Note: the PDK is modified. The flow below ran on ASAP7 with modified .lib files, in which the cells' delays, pin capacitances and power were randomly rescaled. The results are therefore not those of the original ASAP7. The other PDK files (.lef, .gds, wire RC) are unchanged.

**src/rtl/ir_pkg.sv**
```systemverilog
// Shared definitions for the instruction-register assembler: default widths,
// the CPU opcode map, the default short-opcode mask and the FSM state type.
package ir_pkg;

    localparam int BUS_W_DEF  = 8;
    localparam int BEATS_DEF  = 2;
    localparam int OP_W_DEF   = 3;
    localparam int ADDR_W_DEF = 13;

    localparam logic [OP_W_DEF-1:0] OP_HLT = 3'd0;
    localparam logic [OP_W_DEF-1:0] OP_SKZ = 3'd1;
    localparam logic [OP_W_DEF-1:0] OP_ADD = 3'd2;
    localparam logic [OP_W_DEF-1:0] OP_AND = 3'd3;
    localparam logic [OP_W_DEF-1:0] OP_XOR = 3'd4;
    localparam logic [OP_W_DEF-1:0] OP_LDA = 3'd5;
    localparam logic [OP_W_DEF-1:0] OP_STO = 3'd6;
    localparam logic [OP_W_DEF-1:0] OP_JMP = 3'd7;

    // Every opcode of the base ISA carries a full address, so none is short.
    localparam logic [2**OP_W_DEF-1:0] SHORT_MASK_DEF = '0;

    typedef enum logic {
        IDLE    = 1'b0,
        COLLECT = 1'b1
    } ir_state_e;

endpackage

```
**src/rtl/ir_assembler_if.sv**
```systemverilog
// Beat-in / instruction-out channel between the data bus, the instruction
// register and the controller. The assembler takes the slave side.
interface ir_assembler_if
    import ir_pkg::*;
#(
    parameter int BUS_W  = BUS_W_DEF,
    parameter int BEATS  = BEATS_DEF,
    parameter int OP_W   = OP_W_DEF,
    parameter int ADDR_W = ADDR_W_DEF
) ();

    localparam int IDX_W = $clog2(BEATS);

    logic              load_ir;
    logic [BUS_W-1:0]  data;
    logic              flush;
    logic              ir_ack;
    logic              load_ready;
    logic              ir_valid;
    logic [OP_W-1:0]   opcode;
    logic [ADDR_W-1:0] ir_addr;
    logic [IDX_W-1:0]  beat_idx;

    modport master (
        output load_ir, data, flush, ir_ack,
        input  load_ready, ir_valid, opcode, ir_addr, beat_idx
    );

    modport slave (
        input  load_ir, data, flush, ir_ack,
        output load_ready, ir_valid, opcode, ir_addr, beat_idx
    );

endinterface

```
**src/rtl/ir_beat_shifter.sv**
```systemverilog
// Assembly register: writes one BUS_W slice big-endian at a beat index and
// exposes the would-be word so the caller can capture it on the same edge.
module ir_beat_shifter #(
    parameter int BUS_W = 8,
    parameter int BEATS = 2,
    parameter int IDX_W = $clog2(BEATS)
) (
    input  logic                   clk,
    input  logic                   rst_n,
    input  logic                   wr_en,
    input  logic                   zero_fill,
    input  logic [IDX_W-1:0]       idx,
    input  logic [BUS_W-1:0]       slice,
    output logic [BUS_W*BEATS-1:0] word_next
);

    localparam int WORD_W = BUS_W * BEATS;

    logic [WORD_W-1:0] word;

    always_comb begin
        // NOTE: every always_comb output gets a default first so no path can infer a latch.
        word_next = zero_fill ? '0 : word;
        for (int k = 0; k < BEATS; k++) begin
            if (idx == IDX_W'(k)) begin
                word_next[BUS_W*(BEATS-1-k) +: BUS_W] = slice;
            end
        end
    end

    always_ff @(posedge clk or negedge rst_n) begin
        // NOTE: registers use non-blocking assignments so every flop samples pre-edge values.
        if (!rst_n) begin
            word <= '0;
        end else if (wr_en) begin
            word <= word_next;
        end
    end

endmodule

```
**src/rtl/ir_assembler.sv**
```systemverilog
// Instruction register that assembles one opcode+address word from BEATS
// narrow bus beats, with short opcodes, flush and valid/ack back-pressure.
module ir_assembler
    import ir_pkg::*;
#(
    parameter int                  BUS_W      = BUS_W_DEF,
    parameter int                  BEATS      = BEATS_DEF,
    parameter int                  OP_W       = OP_W_DEF,
    parameter int                  ADDR_W     = ADDR_W_DEF,
    parameter logic [2**OP_W-1:0]  SHORT_MASK = (2**OP_W)'(SHORT_MASK_DEF)
) (
    input logic          clk,
    input logic          rst_n,
    ir_assembler_if.slave bus
);

    localparam int WORD_W = BUS_W * BEATS;
    localparam int IDX_W  = $clog2(BEATS);
    localparam logic [IDX_W-1:0] LAST_IDX = IDX_W'(BEATS - 1);

    ir_state_e         state, state_next;
    logic [IDX_W-1:0]  beat_idx, idx_next;

    logic              is_short;
    logic              final_beat;
    logic              load_ready;
    logic              accept;
    logic              complete;
    logic              zero_fill;

    logic              ir_valid;
    logic [OP_W-1:0]   opcode;
    logic [ADDR_W-1:0] ir_addr;
    logic [WORD_W-1:0] word_next;
    logic [OP_W-1:0]   data_op;

    assign data_op = bus.data[BUS_W-1 -: OP_W];

    always_ff @(posedge clk or negedge rst_n) begin
        if (!rst_n) begin
            state    <= IDLE;
            beat_idx <= '0;
        end else begin
            state    <= state_next;
            beat_idx <= idx_next;
        end
    end

    always_comb begin
        state_next = state;
        idx_next   = beat_idx;
        if (bus.flush) begin
            state_next = IDLE;
            idx_next   = '0;
        end else if (accept) begin
            unique case (state)
                IDLE: begin
                    if (!is_short) begin
                        state_next = COLLECT;
                        idx_next   = IDX_W'(1);
                    end
                end
                COLLECT: begin
                    if (beat_idx == LAST_IDX) begin
                        state_next = IDLE;
                        idx_next   = '0;
                    end else begin
                        idx_next = beat_idx + IDX_W'(1);
                    end
                end
                default: begin
                    state_next = IDLE;
                    idx_next   = '0;
                end
            endcase
        end
    end

    // Only the beat that would complete an instruction is stalled; earlier
    // beats keep collecting while the previous instruction waits for ack.
    always_comb begin
        is_short   = SHORT_MASK[data_op];
        final_beat = (state == COLLECT) ? (beat_idx == LAST_IDX) : is_short;
        load_ready = !(ir_valid && !bus.ir_ack && final_beat);
        accept     = bus.load_ir && load_ready && !bus.flush;
        complete   = accept && final_beat;
        zero_fill  = (state == IDLE) && is_short;
    end

    ir_beat_shifter #(
        .BUS_W (BUS_W),
        .BEATS (BEATS),
        .IDX_W (IDX_W)
    ) u_shifter (
        .clk       (clk),
        .rst_n     (rst_n),
        .wr_en     (accept),
        .zero_fill (zero_fill),
        .idx       (beat_idx),
        .slice     (bus.data),
        .word_next (word_next)
    );

    // Outputs load from the post-write word so a completed instruction is
    // visible on the very edge that samples its last beat.
    always_ff @(posedge clk or negedge rst_n) begin
        if (!rst_n) begin
            ir_valid <= 1'b0;
            opcode   <= '0;
            ir_addr  <= '0;
        end else if (bus.flush) begin
            ir_valid <= 1'b0;
        end else if (complete) begin
            ir_valid <= 1'b1;
            opcode   <= word_next[WORD_W-1 -: OP_W];
            ir_addr  <= word_next[ADDR_W-1:0];
        end else if (bus.ir_ack) begin
            ir_valid <= 1'b0;
        end
    end

    assign bus.load_ready = load_ready;
    assign bus.ir_valid   = ir_valid;
    assign bus.opcode     = opcode;
    assign bus.ir_addr    = ir_addr;
    assign bus.beat_idx   = beat_idx;

endmodule

```
**src/flat_wrapper.sv**
```systemverilog
// flat-port wrapper written by rule: the top's interface ports become plain ports
module ir_assembler_flat import ir_pkg::*;
#(
    parameter int                  BUS_W      = BUS_W_DEF,
    parameter int                  BEATS      = BEATS_DEF,
    parameter int                  OP_W       = OP_W_DEF,
    parameter int                  ADDR_W     = ADDR_W_DEF,
    parameter logic [2**OP_W-1:0]  SHORT_MASK = (2**OP_W)'(SHORT_MASK_DEF)
)
  (clk, rst_n, bus_load_ir, bus_data, bus_flush, bus_ir_ack, bus_load_ready, bus_ir_valid, bus_opcode, bus_ir_addr, bus_beat_idx);
  ir_assembler_if #(.BUS_W(BUS_W), .BEATS(BEATS), .OP_W(OP_W), .ADDR_W(ADDR_W)) bus_i ();
  input logic clk;
  input logic rst_n;
  input wire logic [$bits(bus_i.load_ir)-1:0] bus_load_ir;
  input wire logic [$bits(bus_i.data)-1:0] bus_data;
  input wire logic [$bits(bus_i.flush)-1:0] bus_flush;
  input wire logic [$bits(bus_i.ir_ack)-1:0] bus_ir_ack;
  output wire logic [$bits(bus_i.load_ready)-1:0] bus_load_ready;
  output wire logic [$bits(bus_i.ir_valid)-1:0] bus_ir_valid;
  output wire logic [$bits(bus_i.opcode)-1:0] bus_opcode;
  output wire logic [$bits(bus_i.ir_addr)-1:0] bus_ir_addr;
  output wire logic [$bits(bus_i.beat_idx)-1:0] bus_beat_idx;
  assign bus_i.load_ir = bus_load_ir;
  assign bus_i.data = bus_data;
  assign bus_i.flush = bus_flush;
  assign bus_i.ir_ack = bus_ir_ack;
  assign bus_load_ready = bus_i.load_ready;
  assign bus_ir_valid = bus_i.ir_valid;
  assign bus_opcode = bus_i.opcode;
  assign bus_ir_addr = bus_i.ir_addr;
  assign bus_beat_idx = bus_i.beat_idx;
  ir_assembler #(.BUS_W(BUS_W), .BEATS(BEATS), .OP_W(OP_W), .ADDR_W(ADDR_W), .SHORT_MASK(SHORT_MASK)) u_core (.clk(clk), .rst_n(rst_n), .bus(bus_i));
endmodule
```
**config.mk**
```make
export PLATFORM = asap7
export DESIGN_NAME = ir_assembler_flat
export DESIGN_NICKNAME = d
export VERILOG_FILES = /design/src/rtl/ir_pkg.sv /design/src/rtl/ir_assembler_if.sv /design/src/rtl/ir_beat_shifter.sv /design/src/rtl/ir_assembler.sv /design/src/flat_wrapper.sv
export SDC_FILE = /design/constraint.sdc
export NUM_CORES = 1
export LEC_CHECK = 0
export BUFFER_PORTS_ARGS = -buffer_cell BUFx2_ASAP7_75t_R
export CORE_ASPECT_RATIO = 0.5
export CORE_UTILIZATION = 30
export CORNER = TC
export CTS_CLUSTER_SIZE = 25
export DETAILED_ROUTE_END_ITERATION = 10
export PLACE_DENSITY_LB_ADDON = 0.1
export SYNTH_ARGS = -nofsm -noshare
export SYNTH_HDL_FRONTEND = slang
export SYNTH_SLANG_ARGS = --single-unit
export TC_NLDM_LIB_FILES = /design/modified/asap7sc7p5t_AO_RVT_TT_nldm_211120.lib /design/modified/asap7sc7p5t_INVBUF_RVT_TT_nldm_220122.lib /design/modified/asap7sc7p5t_OA_RVT_TT_nldm_211120.lib /design/modified/asap7sc7p5t_SIMPLE_RVT_TT_nldm_211120.lib /design/modified/asap7sc7p5t_SEQ_RVT_TT_nldm_220123.lib
```
**constraint.sdc**
```tcl
# times in ps, capacitances in fF
create_clock -name clk -period 275 [get_ports clk]
set_input_delay 13.75 -clock clk [delete_from_list [all_inputs] [get_ports clk]]
set_output_delay 13.75 -clock clk [all_outputs]
set_load 2 [all_outputs]
```
**asap7_excerpts/config.mk**
```make
# Excerpt of asap7/config.mk
# The design's config.mk overrides what is set with ?=.
export DONT_USE_CELLS          = *x1p*_ASAP7* *xp*_ASAP7*
export DONT_USE_CELLS          += SDF* ICG*
export IO_PLACER_H             ?= M4
export IO_PLACER_V             ?= M5
export MIN_ROUTING_LAYER       ?= M2
export MIN_CLK_ROUTING_LAYER   ?= M4
export MAX_ROUTING_LAYER       ?= M7
```
**asap7_excerpts/tech.lef**
```lef
# Excerpt of asap7/lef/asap7_tech_1x_201209.lef
LAYER M2
  TYPE ROUTING ;
  DIRECTION HORIZONTAL ;
  WIDTH 0.018 ;
  PITCH 0.045 0.036 ;
END M2
LAYER M3
  TYPE ROUTING ;
  DIRECTION VERTICAL ;
  PITCH 0.036 ;
  WIDTH 0.018 ;
END M3
LAYER M4
  TYPE ROUTING ;
  DIRECTION HORIZONTAL ;
  PITCH 0.048 ;
  WIDTH 0.024 ;
END M4
LAYER M5
  TYPE ROUTING ;
  DIRECTION VERTICAL ;
  PITCH 0.048 ;
  WIDTH 0.024 ;
END M5
LAYER M6
  TYPE ROUTING ;
  DIRECTION HORIZONTAL ;
  PITCH 0.064 ;
  WIDTH 0.032 ;
END M6
LAYER M7
  TYPE ROUTING ;
  DIRECTION VERTICAL ;
  PITCH 0.064 ;
  WIDTH 0.032 ;
  TYPE ROUTING ;
  DIRECTION VERTICAL ;
END M7
# Excerpt of asap7/lef/asap7sc7p5t_28_R_1x_220121a.lef
SITE asap7sc7p5t
  CLASS CORE ;
  SIZE 0.054 BY 0.270 ;
END asap7sc7p5t
```
**asap7_excerpts/setRC.tcl**
```tcl
# Excerpt of asap7/setRC.tcl
# Resistance in kohm and capacitance in fF, per um of wire. Final timing uses extracted values instead.
set_layer_rc -layer M2 -resistance 4.62311E-02 -capacitance 1.84542E-01
set_layer_rc -layer M3 -resistance 3.63251E-02 -capacitance 1.53955E-01
set_layer_rc -layer M4 -resistance 2.03083E-02 -capacitance 1.89434E-01
set_layer_rc -layer M5 -resistance 1.93005E-02 -capacitance 1.71593E-01
set_layer_rc -layer M6 -resistance 1.18619E-02 -capacitance 1.76146E-01
set_layer_rc -layer M7 -resistance 1.25311E-02 -capacitance 1.47030E-01
set_wire_rc -signal -resistance 3.23151E-02 -capacitance 1.73323E-01
set_wire_rc -clock -resistance 5.13971E-02 -capacitance 1.44549E-01
```
**asap7_excerpts/modified/cells.lib**
```liberty
/* modified .lib (not the original values) */
/* Excerpt of the modified library that the flow read. Cells: for some kinds of gate, the type with
   the most total area after synthesis of the first run. It also covers part of the worst setup path
   after layout of the first run. Some of that path's arcs have their delay table, with only the
   index points near the path's slews and loads. Further tables are examples, with their first few
   index points only. Units and nominal conditions, the same in each file, are given once. Other
   cells, attributes and tables are omitted. */
/* /design/modified/asap7sc7p5t_AO_RVT_TT_nldm_211120.lib (modified) */
library (asap7sc7p5t_AO_RVT_TT_nldm_211120) {
  delay_model : table_lookup;
  capacitive_load_unit (1,ff);
  leakage_power_unit : "1pW";
  time_unit : "1ps";
  voltage_unit : "1V";
  nom_voltage : 0.7;
  lu_table_template (delay_template_7x7_x1) {
    variable_1 : input_net_transition;
    variable_2 : total_output_net_capacitance;
  }
  power_lut_template (power_template_7x7_x1) {
    variable_1 : input_transition_time;
    variable_2 : total_output_net_capacitance;
  }
  cell (AO21x1_ASAP7_75t_R) {
    area : 0.08748;
    leakage_power () {
      value : 47.3199;
    }
    pin (Y) {
      direction : output;
      function : "(A1 * A2) + (B)";
      max_capacitance : 46.08;
      timing () {
        related_pin : "A1";
        timing_sense : positive_unate;
        timing_type : combinational;
        cell_rise (delay_template_7x7_x1) {
          index_1 ("5, 10");
          index_2 ("0.72, 1.44");
          values ( \
            "26.0842, 31.2038", \
            "27.8174, 32.9346" \
          );
        }
      }
      internal_power () {
        related_pin : "B";
        when : "(!A1 * !A2)";
        rise_power (power_template_7x7_x1) {
          index_1 ("5, 10");
          index_2 ("0.72, 1.44, 2.88");
          values ( \
            "0.136447, 0.14192, 0.146401", \
            "0.130831, 0.135995, 0.14064" \
          );
        }
      }
    }
    pin (A1) {
      direction : input;
      capacitance : 0.422579;
    }
    pin (A2) {
      direction : input;
      capacitance : 0.433215;
    }
    pin (B) {
      direction : input;
      capacitance : 0.43376;
    }
  }
}
/* /design/modified/asap7sc7p5t_INVBUF_RVT_TT_nldm_220122.lib (modified) */
library (asap7sc7p5t_INVBUF_RVT_TT_nldm_211120) {
  lu_table_template (delay_template_7x7_x1) {
    variable_1 : input_net_transition;
    variable_2 : total_output_net_capacitance;
  }
  cell (BUFx2_ASAP7_75t_R) {
    area : 0.0729;
    leakage_power () {
      value : 73.67;
    }
    pin (Y) {
      direction : output;
      function : "A";
      max_capacitance : 92.16;
      timing () {
        related_pin : "A";
        timing_sense : positive_unate;
        timing_type : combinational;
        cell_fall (delay_template_7x7_x1) {
          index_1 ("10, 20");
          index_2 ("1.44, 2.88");
          values ( \
            "27.0068, 31.1211", \
            "31.938, 35.9376" \
          );
        }
      }
    }
    pin (A) {
      direction : input;
      capacitance : 0.454137;
    }
  }
  cell (BUFx3_ASAP7_75t_R) {
    area : 0.08748;
    pin (Y) {
      direction : output;
      function : "A";
      max_capacitance : 92.16;
      timing () {
        related_pin : "A";
        timing_sense : positive_unate;
        timing_type : combinational;
        cell_fall (delay_template_7x7_x1) {
          index_1 ("10, 20, 40");
          index_2 ("2.88, 5.76, 11.52");
          values ( \
            "27.559, 32.5936, 41.5349", \
            "32.4768, 37.4836, 46.198", \
            "40.9472, 46.12, 55.0945" \
          );
        }
      }
    }
    pin (A) {
      direction : input;
      capacitance : 0.535152;
    }
  }
  cell (INVx1_ASAP7_75t_R) {
    area : 0.04374;
    leakage_power () {
      value : 21.4867;
    }
    pin (Y) {
      direction : output;
      function : "!A";
      max_capacitance : 46.08;
      timing () {
        related_pin : "A";
        timing_sense : negative_unate;
        timing_type : combinational;
        cell_rise (delay_template_7x7_x1) {
          index_1 ("5, 10, 20");
          index_2 ("0.72, 1.44");
          values ( \
            "6.56179, 9.34919", \
            "8.26439, 11.0351", \
            "11.0135, 14.5052" \
          );
        }
      }
    }
    pin (A) {
      direction : input;
      capacitance : 0.545537;
    }
  }
}
/* /design/modified/asap7sc7p5t_OA_RVT_TT_nldm_211120.lib (modified) */
library (asap7sc7p5t_OA_RVT_TT_nldm_211120) {
  lu_table_template (delay_template_7x7_x1) {
    variable_1 : input_net_transition;
    variable_2 : total_output_net_capacitance;
  }
  cell (OA211x2_ASAP7_75t_R) {
    area : 0.11664;
    leakage_power () {
      value : 98.2365;
    }
    pin (Y) {
      direction : output;
      function : "(A1 * B * C) + (A2 * B * C)";
      max_capacitance : 92.16;
      timing () {
        related_pin : "A1";
        timing_sense : positive_unate;
        timing_type : combinational;
        cell_rise (delay_template_7x7_x1) {
          index_1 ("5, 10, 20");
          index_2 ("1.44, 2.88");
          values ( \
            "37.5108, 43.4805", \
            "39.5199, 45.4971", \
            "43.9331, 49.8887" \
          );
        }
      }
    }
    pin (A1) {
      direction : input;
      capacitance : 0.380712;
    }
    pin (A2) {
      direction : input;
      capacitance : 0.403188;
    }
    pin (B) {
      direction : input;
      capacitance : 0.307173;
    }
    pin (C) {
      direction : input;
      capacitance : 0.315474;
    }
  }
}
/* /design/modified/asap7sc7p5t_SIMPLE_RVT_TT_nldm_211120.lib (modified) */
library (asap7sc7p5t_SIMPLE_RVT_TT_nldm_211120) {
  lu_table_template (delay_template_7x7_x1) {
    variable_1 : input_net_transition;
    variable_2 : total_output_net_capacitance;
  }
  power_lut_template (power_template_7x7_x1) {
    variable_1 : input_transition_time;
    variable_2 : total_output_net_capacitance;
  }
  cell (AND5x1_ASAP7_75t_R) {
    area : 0.11664;
    leakage_power () {
      value : 42.7747;
    }
    pin (Y) {
      direction : output;
      function : "(A * B * C * D * E)";
      max_capacitance : 368.64;
      timing () {
        related_pin : "A";
        timing_sense : positive_unate;
        timing_type : combinational;
        cell_rise (delay_template_7x7_x1) {
          index_1 ("5, 10, 20");
          index_2 ("5.76, 11.52");
          values ( \
            "55.064, 78.5962", \
            "56.1739, 79.6921", \
            "58.4816, 82.0331" \
          );
        }
      }
      internal_power () {
        related_pin : "E";
        rise_power (power_template_7x7_x1) {
          index_1 ("5, 10");
          index_2 ("5.76, 11.52, 23.04");
          values ( \
            "0.0925112, 0.0947448, 0.0959296", \
            "0.0911232, 0.0933728, 0.094664" \
          );
        }
      }
    }
    pin (A) {
      direction : input;
      capacitance : 0.536072;
    }
    pin (B) {
      direction : input;
      capacitance : 0.486368;
    }
    pin (C) {
      direction : input;
      capacitance : 0.485403;
    }
    pin (D) {
      direction : input;
      capacitance : 0.4869;
    }
    pin (E) {
      direction : input;
      capacitance : 0.525225;
    }
  }
  cell (NOR2x1_ASAP7_75t_R) {
    area : 0.08748;
    leakage_power () {
      value : 59.0852;
    }
    pin (Y) {
      direction : output;
      function : "(!A * !B)";
      max_capacitance : 46.08;
      timing () {
        related_pin : "A";
        timing_sense : negative_unate;
        timing_type : combinational;
        cell_rise (delay_template_7x7_x1) {
          index_1 ("5, 10, 20");
          index_2 ("0.72, 1.44, 2.88");
          values ( \
            "9.11622, 11.872, 17.301", \
            "10.5931, 13.3707, 18.8279", \
            "12.938, 16.0287, 21.5152" \
          );
        }
      }
    }
    pin (A) {
      direction : input;
      capacitance : 1.09148;
    }
    pin (B) {
      direction : input;
      capacitance : 1.10873;
    }
  }
  cell (OR3x1_ASAP7_75t_R) {
    area : 0.08748;
    leakage_power () {
      value : 72.1141;
    }
    pin (Y) {
      direction : output;
      function : "(A) + (B) + (C)";
      max_capacitance : 46.08;
      timing () {
        related_pin : "B";
        timing_sense : positive_unate;
        timing_type : combinational;
        cell_fall (delay_template_7x7_x1) {
          index_1 ("20, 40, 80");
          index_2 ("0.72, 1.44");
          values ( \
            "40.5656, 45.2647", \
            "46.4348, 51.1911", \
            "55.2703, 60.2694" \
          );
        }
      }
    }
    pin (A) {
      direction : input;
      capacitance : 0.579679;
    }
    pin (B) {
      direction : input;
      capacitance : 0.542001;
    }
    pin (C) {
      direction : input;
      capacitance : 0.542281;
    }
  }
  cell (TIEHIx1_ASAP7_75t_R) {
    area : 0.04374;
    leakage_power () {
      value : 0.359502;
    }
    pin (H) {
      direction : output;
      function : "1";
    }
  }
}
/* /design/modified/asap7sc7p5t_SEQ_RVT_TT_nldm_220123.lib (modified) */
library (asap7sc7p5t_SEQ_RVT_TT_nldm_220123) {
  lu_table_template (delay_template_7x7) {
    variable_1 : input_net_transition;
    variable_2 : total_output_net_capacitance;
  }
  power_lut_template (passive_power_template_7x1) {
    variable_1 : input_transition_time;
  }
  cell (DFFASRHQNx1_ASAP7_75t_R) {
    area : 0.37908;
    leakage_power () {
      value : 201.988;
    }
    pin (QN) {
      direction : output;
      function : "IQN";
      max_capacitance : 46.08;
      timing () {
        related_pin : "CLK";
        timing_sense : non_unate;
        timing_type : rising_edge;
        cell_fall (delay_template_7x7) {
          index_1 ("20, 40");
          index_2 ("1.44, 2.88");
          values ( \
            "54.3665, 62.1833", \
            "59.2384, 67.0576" \
          );
        }
      }
    }
    pin (CLK) {
      direction : input;
      capacitance : 0.472157;
      internal_power () {
        when : "(!D * !RESETN * !SETN * !QN)";
        rise_power (passive_power_template_7x1) {
          index_1 ("5, 10");
          values ( \
            "0.264344, 0.261467" \
          );
        }
      }
    }
    pin (D) {
      direction : input;
      capacitance : 0.572913;
    }
    pin (RESETN) {
      direction : input;
      capacitance : 0.754586;
    }
    pin (SETN) {
      direction : input;
      capacitance : 1.10104;
    }
    ff (IQN,IQNN) {
      clear : "!SETN";
      clocked_on : "CLK";
      next_state : "!D";
      preset : "!RESETN";
    }
  }
}
```
The following results are with the modified .lib, not the original.
Cells and area after synthesis of the first run, for the excerpt's cell types
{"cell_type": "DFFASRHQNx1", "n": 26, "total_area_um2": 9.856}
{"cell_type": "AND5x1", "n": 16, "total_area_um2": 1.866}
{"cell_type": "AO21x1", "n": 17, "total_area_um2": 1.487}
{"cell_type": "BUFx2", "n": 19, "total_area_um2": 1.385}
{"cell_type": "INVx1", "n": 27, "total_area_um2": 1.181}
{"cell_type": "BUFx3", "n": 5, "total_area_um2": 0.437}
{"cell_type": "OR3x1", "n": 2, "total_area_um2": 0.175}
{"cell_type": "OA211x2", "n": 1, "total_area_um2": 0.117}
{"cell_type": "NOR2x1", "n": 1, "total_area_um2": 0.087}
{"cell_type": "TIEHIx1", "n": 1, "total_area_um2": 0.044}
{"cell_type": "other types (8)", "n": 24, "total_area_um2": 2.654}
{"cell_type": "total", "n": 139, "total_area_um2": 19.289}

Slew, load and delay along the final worst setup path of the first run
Extracted parasitics: loads include the wires, and delays are computed at the effective capacitance, not at the whole load.
{"block": "layout_path_start", "kind": "register to output", "launch_clock_arrival_ps": 73.3}
{"cell_type": "DFFASRHQNx1", "arc": "CLK to QN", "edges": "rise to fall", "input_wire_delay_ps": 0.0, "input_transition_ps": 37.3, "output_load_fF": 1.91, "arc_delay_ps": 61.0}
{"cell_type": "BUFx3", "arc": "A to Y", "edges": "fall to fall", "input_wire_delay_ps": 0.1, "input_transition_ps": 27.4, "output_load_fF": 6.52, "arc_delay_ps": 41.6}
{"cell_type": "OR3x1", "arc": "B to Y", "edges": "fall to fall", "input_wire_delay_ps": 0.5, "input_transition_ps": 26.8, "output_load_fF": 0.48, "arc_delay_ps": 41.0}
{"cell_type": "BUFx2", "arc": "A to Y", "edges": "fall to fall", "input_wire_delay_ps": 0.0, "input_transition_ps": 13.9, "output_load_fF": 2.22, "arc_delay_ps": 31.0}
{"block": "layout_path_end", "t_arrival_ps": 248.8, "required_ps": 261.2, "setup_slack_ps": 12.5}

The following results are with the modified .lib, not the original.
==> results.yml, run 1 <==
status:
  status: "finished, final reports clean"
detailed_routing:
  wl_m3_um: 150
  ant_nets: 0
  wl_m2_um: 160
  wl_m4_um: 33
  route.detailed.drc: 0
  routedWlPerCell_um: 1.602
  routed_wl_um: 362
  vias: 1325
  viasPerCell: 5.863
  first_pass_iters: 2
  drt_iter0_markers: 20
worst_hold_path:
  min_path_cells: 4
  hold_class: "input port to flip-flop"
floorplanning:
  die_h_um: 7.670
  die_w_um: 13.34
  die_area_um2: 102.3
  io_pins: 32
  core_area_um2: 60.94
  rows: 20
  initial_core_util_pct: 31.65
clock_tree:
  clk_latency_ps: 73
  clkSinkCount: 26
  cts-root-buf: "BUFx4"
  postCtsSetupBuffers: 0
  htree_levels: 1
  cts_tree: "built"
  numCtsBuffers: 3
  hold_buffers: 11
  clk_pin_slew_ps: 37
  clockBufferDepth: 2
  ctsResizeCount: 0
sta:
  finalMaxSlewViolations: 0
  fmax_mhz: 3810
  period_share_pct: 95.46
  fin_skew_ps: 3.276
  finalSetupViolCount: 0
  setup_tns_ps: 0
  min_period_ps: 262.5
  worst_slack_ps: 12.50
  worst_pin_slew_ps: 153.5
  grt_setup_unrepaired: "false"
  slew_headroom_pct: 52.02
  hold_viol: 0
worst_setup_path:
  crit_chain: "BUFx3, OR3x1, BUFx2"
  slowest_delay_ps: 61
  critPathLaunchType: "flip-flop"
  required_ps: 261
  crit_arrival_ps: 249
  cp_max_fo: 9
  reg2regPathDepth: 4
  crit_path_end_kind: "output pin"
  r2r_setup_slack_ps: 31
  worst-setup-path-type: "flip-flop to output pin"
  cp_slowest_cell: "DFFASRHQNx1"
yosys:
  yosys.cell_count.top_type: "INVx1"
  netlist_top_cells_count: "27 x INVx1, 26 x DFFASRHQNx1, 19 x BUFx2"
  synth_seq_area_share_pct: 51.10
  ys_ff_latch: 26
  synthArstFlopShare_pct: 100.0
  synth.distinct_cells: 18
  synthCells: 139
  synth_top_area_share_pct: 51.10
  synthTopCellsByArea: "DFFASRHQNx1 51%, AND5x1 9.7%, AO21x1 7.7%"
  yosys.area.top_type: "DFFASRHQNx1"
  yosysWarnings: 1
  synth_area_per_cell_um2: 0.1388
  syn_area_um2: 19.29
  ys.flop_type: "DFFASRHQNx1"
cells_and_area:
  drive_gt1_share_pct: 29.57
  fillCellCount: 352
  fin_cells: 226
  area_growth_pct: 20.64
  fin_nets: 200
  multi_input_area_um2: 5.774
  n_antenna_cell: 0
  final_area_um2: 23.27
  postLayoutCoreUtil_pct: 38.18
  seq_area_um2: 9.856
flow_run:
  cap_violations: 0
place:
  placedCellCount: 211
  place_ws_ps: 32.75
  port_buffers: 31
  place.gp.congestion: 0.4996
  dp_hpwl_um: 263.9
  postPlaceCellArea_um2: 21.84
global_routing:
  grtUsageTotal_pct: 4.476
  grt_pass1_vias: 1174
  grt_pass1_wl_um: 576
  grt_overflow: 0
  grt_max_degree: 27
pwr:
  peakVddDrop_uv: 4550
  power_per_cell_area_nw_per_um2: 13310
  leakage_nw: 8.215
worst paths after layout:
check	startpoint	end
hold reg to reg	u_core.bus.opcode[0]$_DFFE_PN0P_	u_core.bus.opcode[0]$_DFFE_PN0P_
hold / removal	bus_data[5]	u_core.u_shifter.word[13]$_DFFE_PN0P_
setup / recovery	u_core.bus.beat_idx$_DFFE_PN0P_	bus_load_ready
setup reg to reg	u_core.bus.ir_valid$_DFFE_PN0P_	u_core.bus.opcode[2]$_DFFE_PN0P_
min in group asynchronous	rst_n	u_core.bus.ir_addr[1]$_DFFE_PN0P_
max in group asynchronous	rst_n	u_core.bus.opcode[1]$_DFFE_PN0P_
metal layers:
metal,vias up,track usage [%],share of wire [%]
M1,522,-,-
M2,712,11.45,44
M3,70,7.056,41
M4,21,2.214,9.1
M5,0,1.525,5.0
M6,0,0,0
M7,-,0,0
placed cells by master, fill, tap and decap left out:
master       count
OR4x2            1
NOR2x1           1
OA211x2          1
AND2x2           1
BUFx3            3
AND4x1           8
BUFx2           42
AOI21x1          8
TIEHIx1         26
INVx1           27
DFFASRHQNx1     26
AO21x1          17
OR2x2            1
OR3x1            2
AND5x1          16
BUFx16f          1
BUFx6f           1
BUFx4            3
INVx2            1
stage by stage:
step | total power, mW | hold slack (ps)
global placement | 0.2291 | 56.20
global route | 0.3226 | 7.626
CTS | 0.3141 | 8.626
floorplan | 0.2139 | -4.450
detailed placement | 0.2292 | 56.73
finish | 0.3096 | 9.921
sequential cells by signal (all words and copies together), names as in the netlist:
name and count:
u_core.bus.beat_idx 1, u_core.bus.ir_addr 13, u_core.bus.ir_valid 1, u_core.bus.opcode 3, u_core.u_shifter.word 8
power by group:
group / internal [mW] / switching (mW) / total [mW]
logic: 0.0463 / 0.0445 / 0.0908
clock network: 0.0483 / 0.0346 / 0.0829
registers: 0.124 / 0.0114 / 0.136
total: 0.219 / 0.0905 / 0.310
kinds of logic after synthesis:
kind of cell           synth area share (%)
AO/OA/AOI/OAI                         13.15
other                                0.2268
flip-flops                            51.10
buffers and inverters                 18.75
AND/OR/NAND/NOR                       16.78
critical path: cells and delay by family, from the launching register on:
kind,cells,cell delay (ps)
DFF,1,61
and+or+nand+nor,1,41
buffers and inverters,2,73
cell type report:
| class | count | share of cell area, % |
|---|---|---|
| Sequential cell | 26 | 42.36 |
| Timing Repair Buffer | 46 | 14.91 |
| Tap cell | 40 | 5.013 |
| Tie cell | 26 | 4.887 |
| Multi-Input combinational cell | 56 | 24.81 |
| Clock buffer | 4 | 2.694 |
| Inverter | 28 | 5.326 |
Power figures use the tool's default switching activity.
==> inputs of run 2 (changes only) <==
Settings changed: HOLD_SLACK_MARGIN from default to 15.0.
The following results are with the modified .lib, not the original.
==> results.yml, run 2 (synthesis gave the netlist of run 1 again) <==
status:
  status: "finished, final reports clean"
worst_setup_path:
  critPathLaunchType: "flip-flop"
  reg2regPathDepth: 4
  slowest_delay_ps: 61
  crit_path_end_kind: "output pin"
  cp_max_fo: 9
  crit_chain: "BUFx3, OR3x1, BUFx2"
  required_ps: 261
  cp_slowest_cell: "DFFASRHQNx1"
  worst-setup-path-type: "flip-flop to output pin"
  crit_arrival_ps: 249
cells_and_area:
  drive_gt1_share_pct: 32.82
  largest_register: "u_core.bus.ir_addr"
  final_cell_mix: "51 x BUFx2, 27 x INVx1, 26 x DFFASRHQNx1, 26 x TIEHIx1, 17 x AO21x1"
  n_antenna_cell: 0
  largest_register_ffs: 13
  layout_commonest_cell: "BUFx2"
  fin_nets: 209
  reg_top3: "u_core.bus.ir_addr: 13 flops, u_core.u_shifter.word: 8 flops, u_core.bus.opcode: 3 flops"
  area_growth_pct: 24.04
global_routing:
  grt_pass1_vias: 1238
  grt_overflow: 0
  grt_pass1_wl_um: 596
  grtUsageTotal_pct: 4.609
  grt_max_degree: 27
floorplanning:
  initial_core_util_pct: 31.65
  die_w_um: 13.34
  io_pins: 32
  rows: 20
  die_area_um2: 102.3
  core_area_um2: 60.94
  die_h_um: 7.670
clock_tree:
  clockBufferDepth: 2
  numCtsBuffers: 3
  cts_tree: "built"
  htree_levels: 1
  cts-root-buf: "BUFx4"
  clk_latency_ps: 73
  ctsResizeCount: 0
  clk_pin_slew_ps: 37
  clkSinkCount: 26
detailed_routing:
  route.detailed.drc: 0
  first_pass_iters: 2
  viasPerCell: 5.728
  ant_nets: 0
  wl_m2_um: 161
  wl_m3_um: 155
  vias: 1346
  wl_m4_um: 34
  routed.top_layer: "M5"
  routed_wl_um: 372
  routedWlPerCell_um: 1.583
  drt_iter0_markers: 21
sta:
  slew_headroom_pct: 52.79
  finalMaxSlewViolations: 0
  fin_skew_ps: 3.065
  fmax_mhz: 3802
  finalSetupViolCount: 0
  setup_tns_ps: 0
  worst_slack_ps: 11.99
  hold_viol: 0
  worst_pin_slew_ps: 151.1
  grt_setup_unrepaired: "false"
  min_period_ps: 263.0
  period_share_pct: 95.64
place:
  place.gp.congestion: 0.4996
  place_ws_ps: 32.75
  dp_hpwl_um: 263.9
  port_buffers: 31
pwr:
  peakVddDrop_uv: 4560
  power_per_cell_area_nw_per_um2: 13040
  leakage_nw: 8.546
flow_run:
  cap_violations: 0
worst_hold_path:
  hold_class: "input port to async pin"
-- run 2: final cells by class --
class | instances | area, µm²
well taps | 40 | 1.166
clock buffers | 4 | 0.6269
multi-input cells | 56 | 5.774
repair buffers | 55 | 4.126
fillers | 350 | 37.02
tie cells | 26 | 1.137
inverters | 28 | 1.239
flip-flops and latches | 26 | 9.856
-- run 2: where the power goes --
| group | switching, mW | total, mW | internal, mW |
|---|---|---|---|
| Sequential | 0.0114 | 0.136 | 0.124 |
| Clock | 0.0346 | 0.0829 | 0.0483 |
| Combinational | 0.0450 | 0.0931 | 0.0481 |
-- run 2: routing by layer --
metal  GRT usage (%)  vias to the layer above
M1                 -                      540
M2             11.45                      715
M3             7.589                       70
M4             2.137                       21
M5             1.695                        0
M6                 0                        0
M7                 0                        -
-- run 2: critical path: cells and delay by family (launching register included) --
kind                   cells  cell delay (ps)
buffers and inverters      2               73
DFF                        1               61
and+or+nand+nor            1               41
-- run 2: stage by stage --
step	hold WS, ps	cell area (µm²)	power [mW]	cells	util (%)
floorplan	-4.450	20.38	0.2139	164	-
finish	15.56	23.93	0.3119	235	39.26
detailed placement	56.73	21.84	0.2292	211	35.84
CTS	15.19	23.93	0.3163	235	39.26
global route	15.28	23.93	0.3249	235	39.26
global placement	56.20	21.84	0.2291	211	35.84
-- run 2: timing repair --
action	4_1_cts	5_1_grt
hold buffers	20	0
endpoints found under the hold margin	43	0
setup buffers	0	0
endpoints found under the setup margin	0	0
-- run 2: worst paths after layout --
check / from / slack (ps) / endpoint
setup / recovery: u_core.bus.beat_idx$_DFFE_PN0P_ / 12 / bus_load_ready
hold / removal: rst_n / 16 / u_core.bus.ir_addr[1]$_DFFE_PN0P_
setup reg to reg: u_core.bus.ir_valid$_DFFE_PN0P_ / 31 / u_core.bus.opcode[2]$_DFFE_PN0P_
hold reg to reg: u_core.bus.opcode[0]$_DFFE_PN0P_ / 54 / u_core.bus.opcode[0]$_DFFE_PN0P_
max in group asynchronous: rst_n / 231 / u_core.bus.opcode[1]$_DFFE_PN0P_
min in group clk: bus_data[4] / 16 / u_core.bus.ir_addr[4]$_DFFE_PN0P_
==> inputs of run 3 (changes only) <==
Settings changed: SYNTH_HIERARCHICAL from default to 1, SYNTH_MINIMUM_KEEP_SIZE from default to 0.
The following results are with the modified .lib, not the original.
==> results.yml, run 3 <==
status:
  status: "finished, final reports clean"
worst_hold_path:
  worstHoldEndpoint: "u_core/state$_DFFE_PN0P_"
  min_path_cells: 3
  hold_class: "input port to flip-flop"
  hp-start: "bus_load_ir"
cells_and_area:
  largest_register_ffs: 16
  n_antenna_cell: 0
  final_cell_mix: "56 x BUFx2, 35 x INVx1, 34 x DFFASRHQNx1, 34 x TIEHIx1, 24 x OA21x2"
  fin_cells: 316
  area_growth_pct: 16.16
  layout_commonest_cell: "BUFx2"
  reg_top3: "u_core/u_shifter/word: 16 flops, u_core/bus.ir_addr: 13 flops, u_core/bus.opcode: 3 flops"
  fin_nets: 280
  drive_gt1_share_pct: 37.31
  largest_register: "u_core/u_shifter/word"
sta:
  finalMaxSlewViolations: 0
  worst_pin_slew_ps: 166.7
  finalSetupViolCount: 0
  fin_skew_ps: 3.648
  fmax_mhz: 3741
  hold-worst-slack_ps: 21.89
  min_period_ps: 267.3
  hold_viol: 0
  slew_headroom_pct: 47.92
  grt_setup_unrepaired: "false"
  period_share_pct: 97.21
pwr:
  peakVddDrop_uv: 2181
  power_per_cell_area_nw_per_um2: 12610
  intPower_mw: 0.2829
  p_sw_mw: 0.1254
  power_frac_seq_pct: 40.9
  power_frac_clock_pct: 25.6
  switching_share_pct: 30.71
  leakage_nw: 11.83
  p_comb_share_pct: 33.6
clock_tree:
  htree_levels: 2
  clockBufferDepth: 2
  cts_tree: "built"
  cts-root-buf: "BUFx4"
  clk_pin_slew_ps: 28
  clk_latency_ps: 75
  numCtsBuffers: 5
  clkSinkCount: 34
worst_setup_path:
  required_ps: 345
  reg2regPathDepth: 5
  worst_path_most_repeated_cell: "INVx5"
  crit_arrival_ps: 338
  cp_slowest_cell: "DFFASRHQNx1"
  crit_chain: "INVx5, INVx5, AO21x1, OR5x1, OA21x2"
  worst_r2r_startpoint: "u_core/state$_DFFE_PN0P_"
  r2r_setup_slack_ps: 8
  worst-setup-path-type: "flip-flop to flip-flop"
  crit_path_end_kind: "flip-flop"
  cp_max_fo: 29
  critPathLaunchType: "flip-flop"
  r2r_end: "u_core/bus.ir_addr[8]$_DFFE_PN0P_"
  slowest_delay_ps: 68
yosys:
  yosysWarnings: 34
  synth_area_per_cell_um2: 0.1360
  yosys.area.top_type: "DFFASRHQNx1"
  netlist_top_cells_count: "35 x INVx1, 34 x DFFASRHQNx1, 24 x OA21x2"
  yosys.cell_count.top_type: "INVx1"
  synthArstFlopShare_pct: 100.0
  synthCells: 205
  syn_area_um2: 27.88
  ys.flop_type: "DFFASRHQNx1"
  synth_seq_area_share_pct: 46.23
  synth.distinct_cells: 23
  ys_ff_latch: 34
  synthTopCellsByArea: "DFFASRHQNx1 46%, OA21x2 8.8%, BUFx3 6.9%"
  synth_top_area_share_pct: 46.23
detailed_routing:
  routedWlPerCell_um: 1.921
  vias: 2017
  ant_nets: 0
  routed_wl_um: 607
  route.detailed.drc: 0
  first_pass_iters: 3
  viasPerCell: 6.383
  drt_iter0_markers: 44
floorplanning:
  die_w_um: 15.63
  rows: 24
  die_area_um2: 137.8
  io_pins: 32
  core_area_um2: 87.83
  initial_core_util_pct: 31.74
  die_h_um: 8.816
flow_run:
  cap_violations: 0
place:
  placedCellCount: 282
  port_buffers: 31
  dp_hpwl_um: 417
  place.gp.congestion: 0.5111
global_routing:
  grt_pass1_vias: 1768
  grt_overflow: 0
  grt_pass1_wl_um: 928
  grtUsageTotal_pct: 5.561
  grt_max_degree: 30
==> run 3: changes by cell type in the layout (fill, tap and decap cells not counted), sizes merged, moves of 9 or more <==
cell  before  now
AO32       0   16
OA21       0   24
BUF       59   68
AND5      16    0
INV       28   39
AND3       0    9
OR5        0   16
==> run 3: logic make-up after synthesis <==
| kind of cell | synth area share (%) |
|---|---|
| AND/OR/NAND/NOR | 11.40 |
| buffers and inverters | 19.82 |
| flip-flops | 46.23 |
| AO/OA/AOI/OAI | 22.07 |
| other | 0.4707 |
==> run 3: metal layers <==
metal | global-route usage [%] | wire length (µm)
M2 | 15.35 | 309
M6 | 0 | 0
M5 | 2.290 | 29
M3 | 7.974 | 226
M7 | 0 | 0
M4 | 1.995 | 41
==> run 3: how the worst max path moves through the flow <==
stage                                     from                              endpoint  slack, ps
6_report              u_core/state$_DFFE_PN0P_     u_core/bus.ir_addr[8]$_DFFE_PN0P_          8
5_1_grt               u_core/state$_DFFE_PN0P_     u_core/bus.ir_addr[8]$_DFFE_PN0P_        0.1
4_1_cts               u_core/state$_DFFE_PN0P_     u_core/bus.ir_addr[8]$_DFFE_PN0P_         10
3_5_place_dp          u_core/state$_DFFE_PN0P_     u_core/bus.ir_addr[8]$_DFFE_PN0P_         14
3_3_place_gp   u_core/bus.ir_valid$_DFFE_PN0P_  u_core/u_shifter/word[2]$_DFFE_PN0P_         18
2_1_floorplan         u_core/state$_DFFE_PN0P_      u_core/bus.opcode[0]$_DFFE_PN0P_        -27
==> run 3: final cells by class <==
type / count / area (µm²)
Clock inverter: 1 / 0.07290
Tap cell: 48 / 1.400
Inverter: 38 / 1.793
Tie cell: 37 / 1.618
Clock buffer: 7 / 0.7582
Timing Repair Buffer: 61 / 4.520
Multi-Input combinational cell: 90 / 9.331
Fill cell: 455 / 55.45
Sequential cell: 34 / 12.89
==> run 3: power by group through the flow <==
stage / logic [mW] / registers (mW) / clock network [mW]
detailed placement: 0.131 / 0.171 / 0
floorplan: 0.119 / 0.170 / 0
global route: 0.145 / 0.168 / 0.112
finish: 0.137 / 0.167 / 0.104
CTS: 0.138 / 0.167 / 0.108
global placement: 0.131 / 0.171 / 0
==> run 3: metrics by stage <==
| stage | power, mW | TNS [ps] | utilization [%] | area [µm²] | setup slack [ps] |
|---|---|---|---|---|---|
| 4_1_cts | 0.4128 | 0 | 36.77 | 32.29 | 9.737 |
| 2_1_floorplan | 0.2885 | -563.2 | - | 29.93 | -27.38 |
| 6_report | 0.4082 | 0 | 36.87 | 32.38 | 7.683 |
| 3_3_place_gp | 0.3023 | 0 | 33.75 | 29.64 | 17.95 |
| 5_1_grt | 0.4255 | 0 | 36.87 | 32.38 | 0.1373 |
| 3_5_place_dp | 0.3026 | 0 | 33.75 | 29.64 | 13.79 |
==> run 3: worst max-delay path, delay by kind of cell, from the launching register on <==
family	cells	cell delay, ps
AOI/OAI and AO/OA	2	73
DFF	1	68
and+or+nand+nor	1	64
buffers and inverters	2	50
==> run 3: repair_timing <==
action	CTS	global route
hold buffers	25	0
resized for setup	0	0
setup buffers	0	1
endpoints found under the setup margin	0	1
hold endpoints to repair	52	0
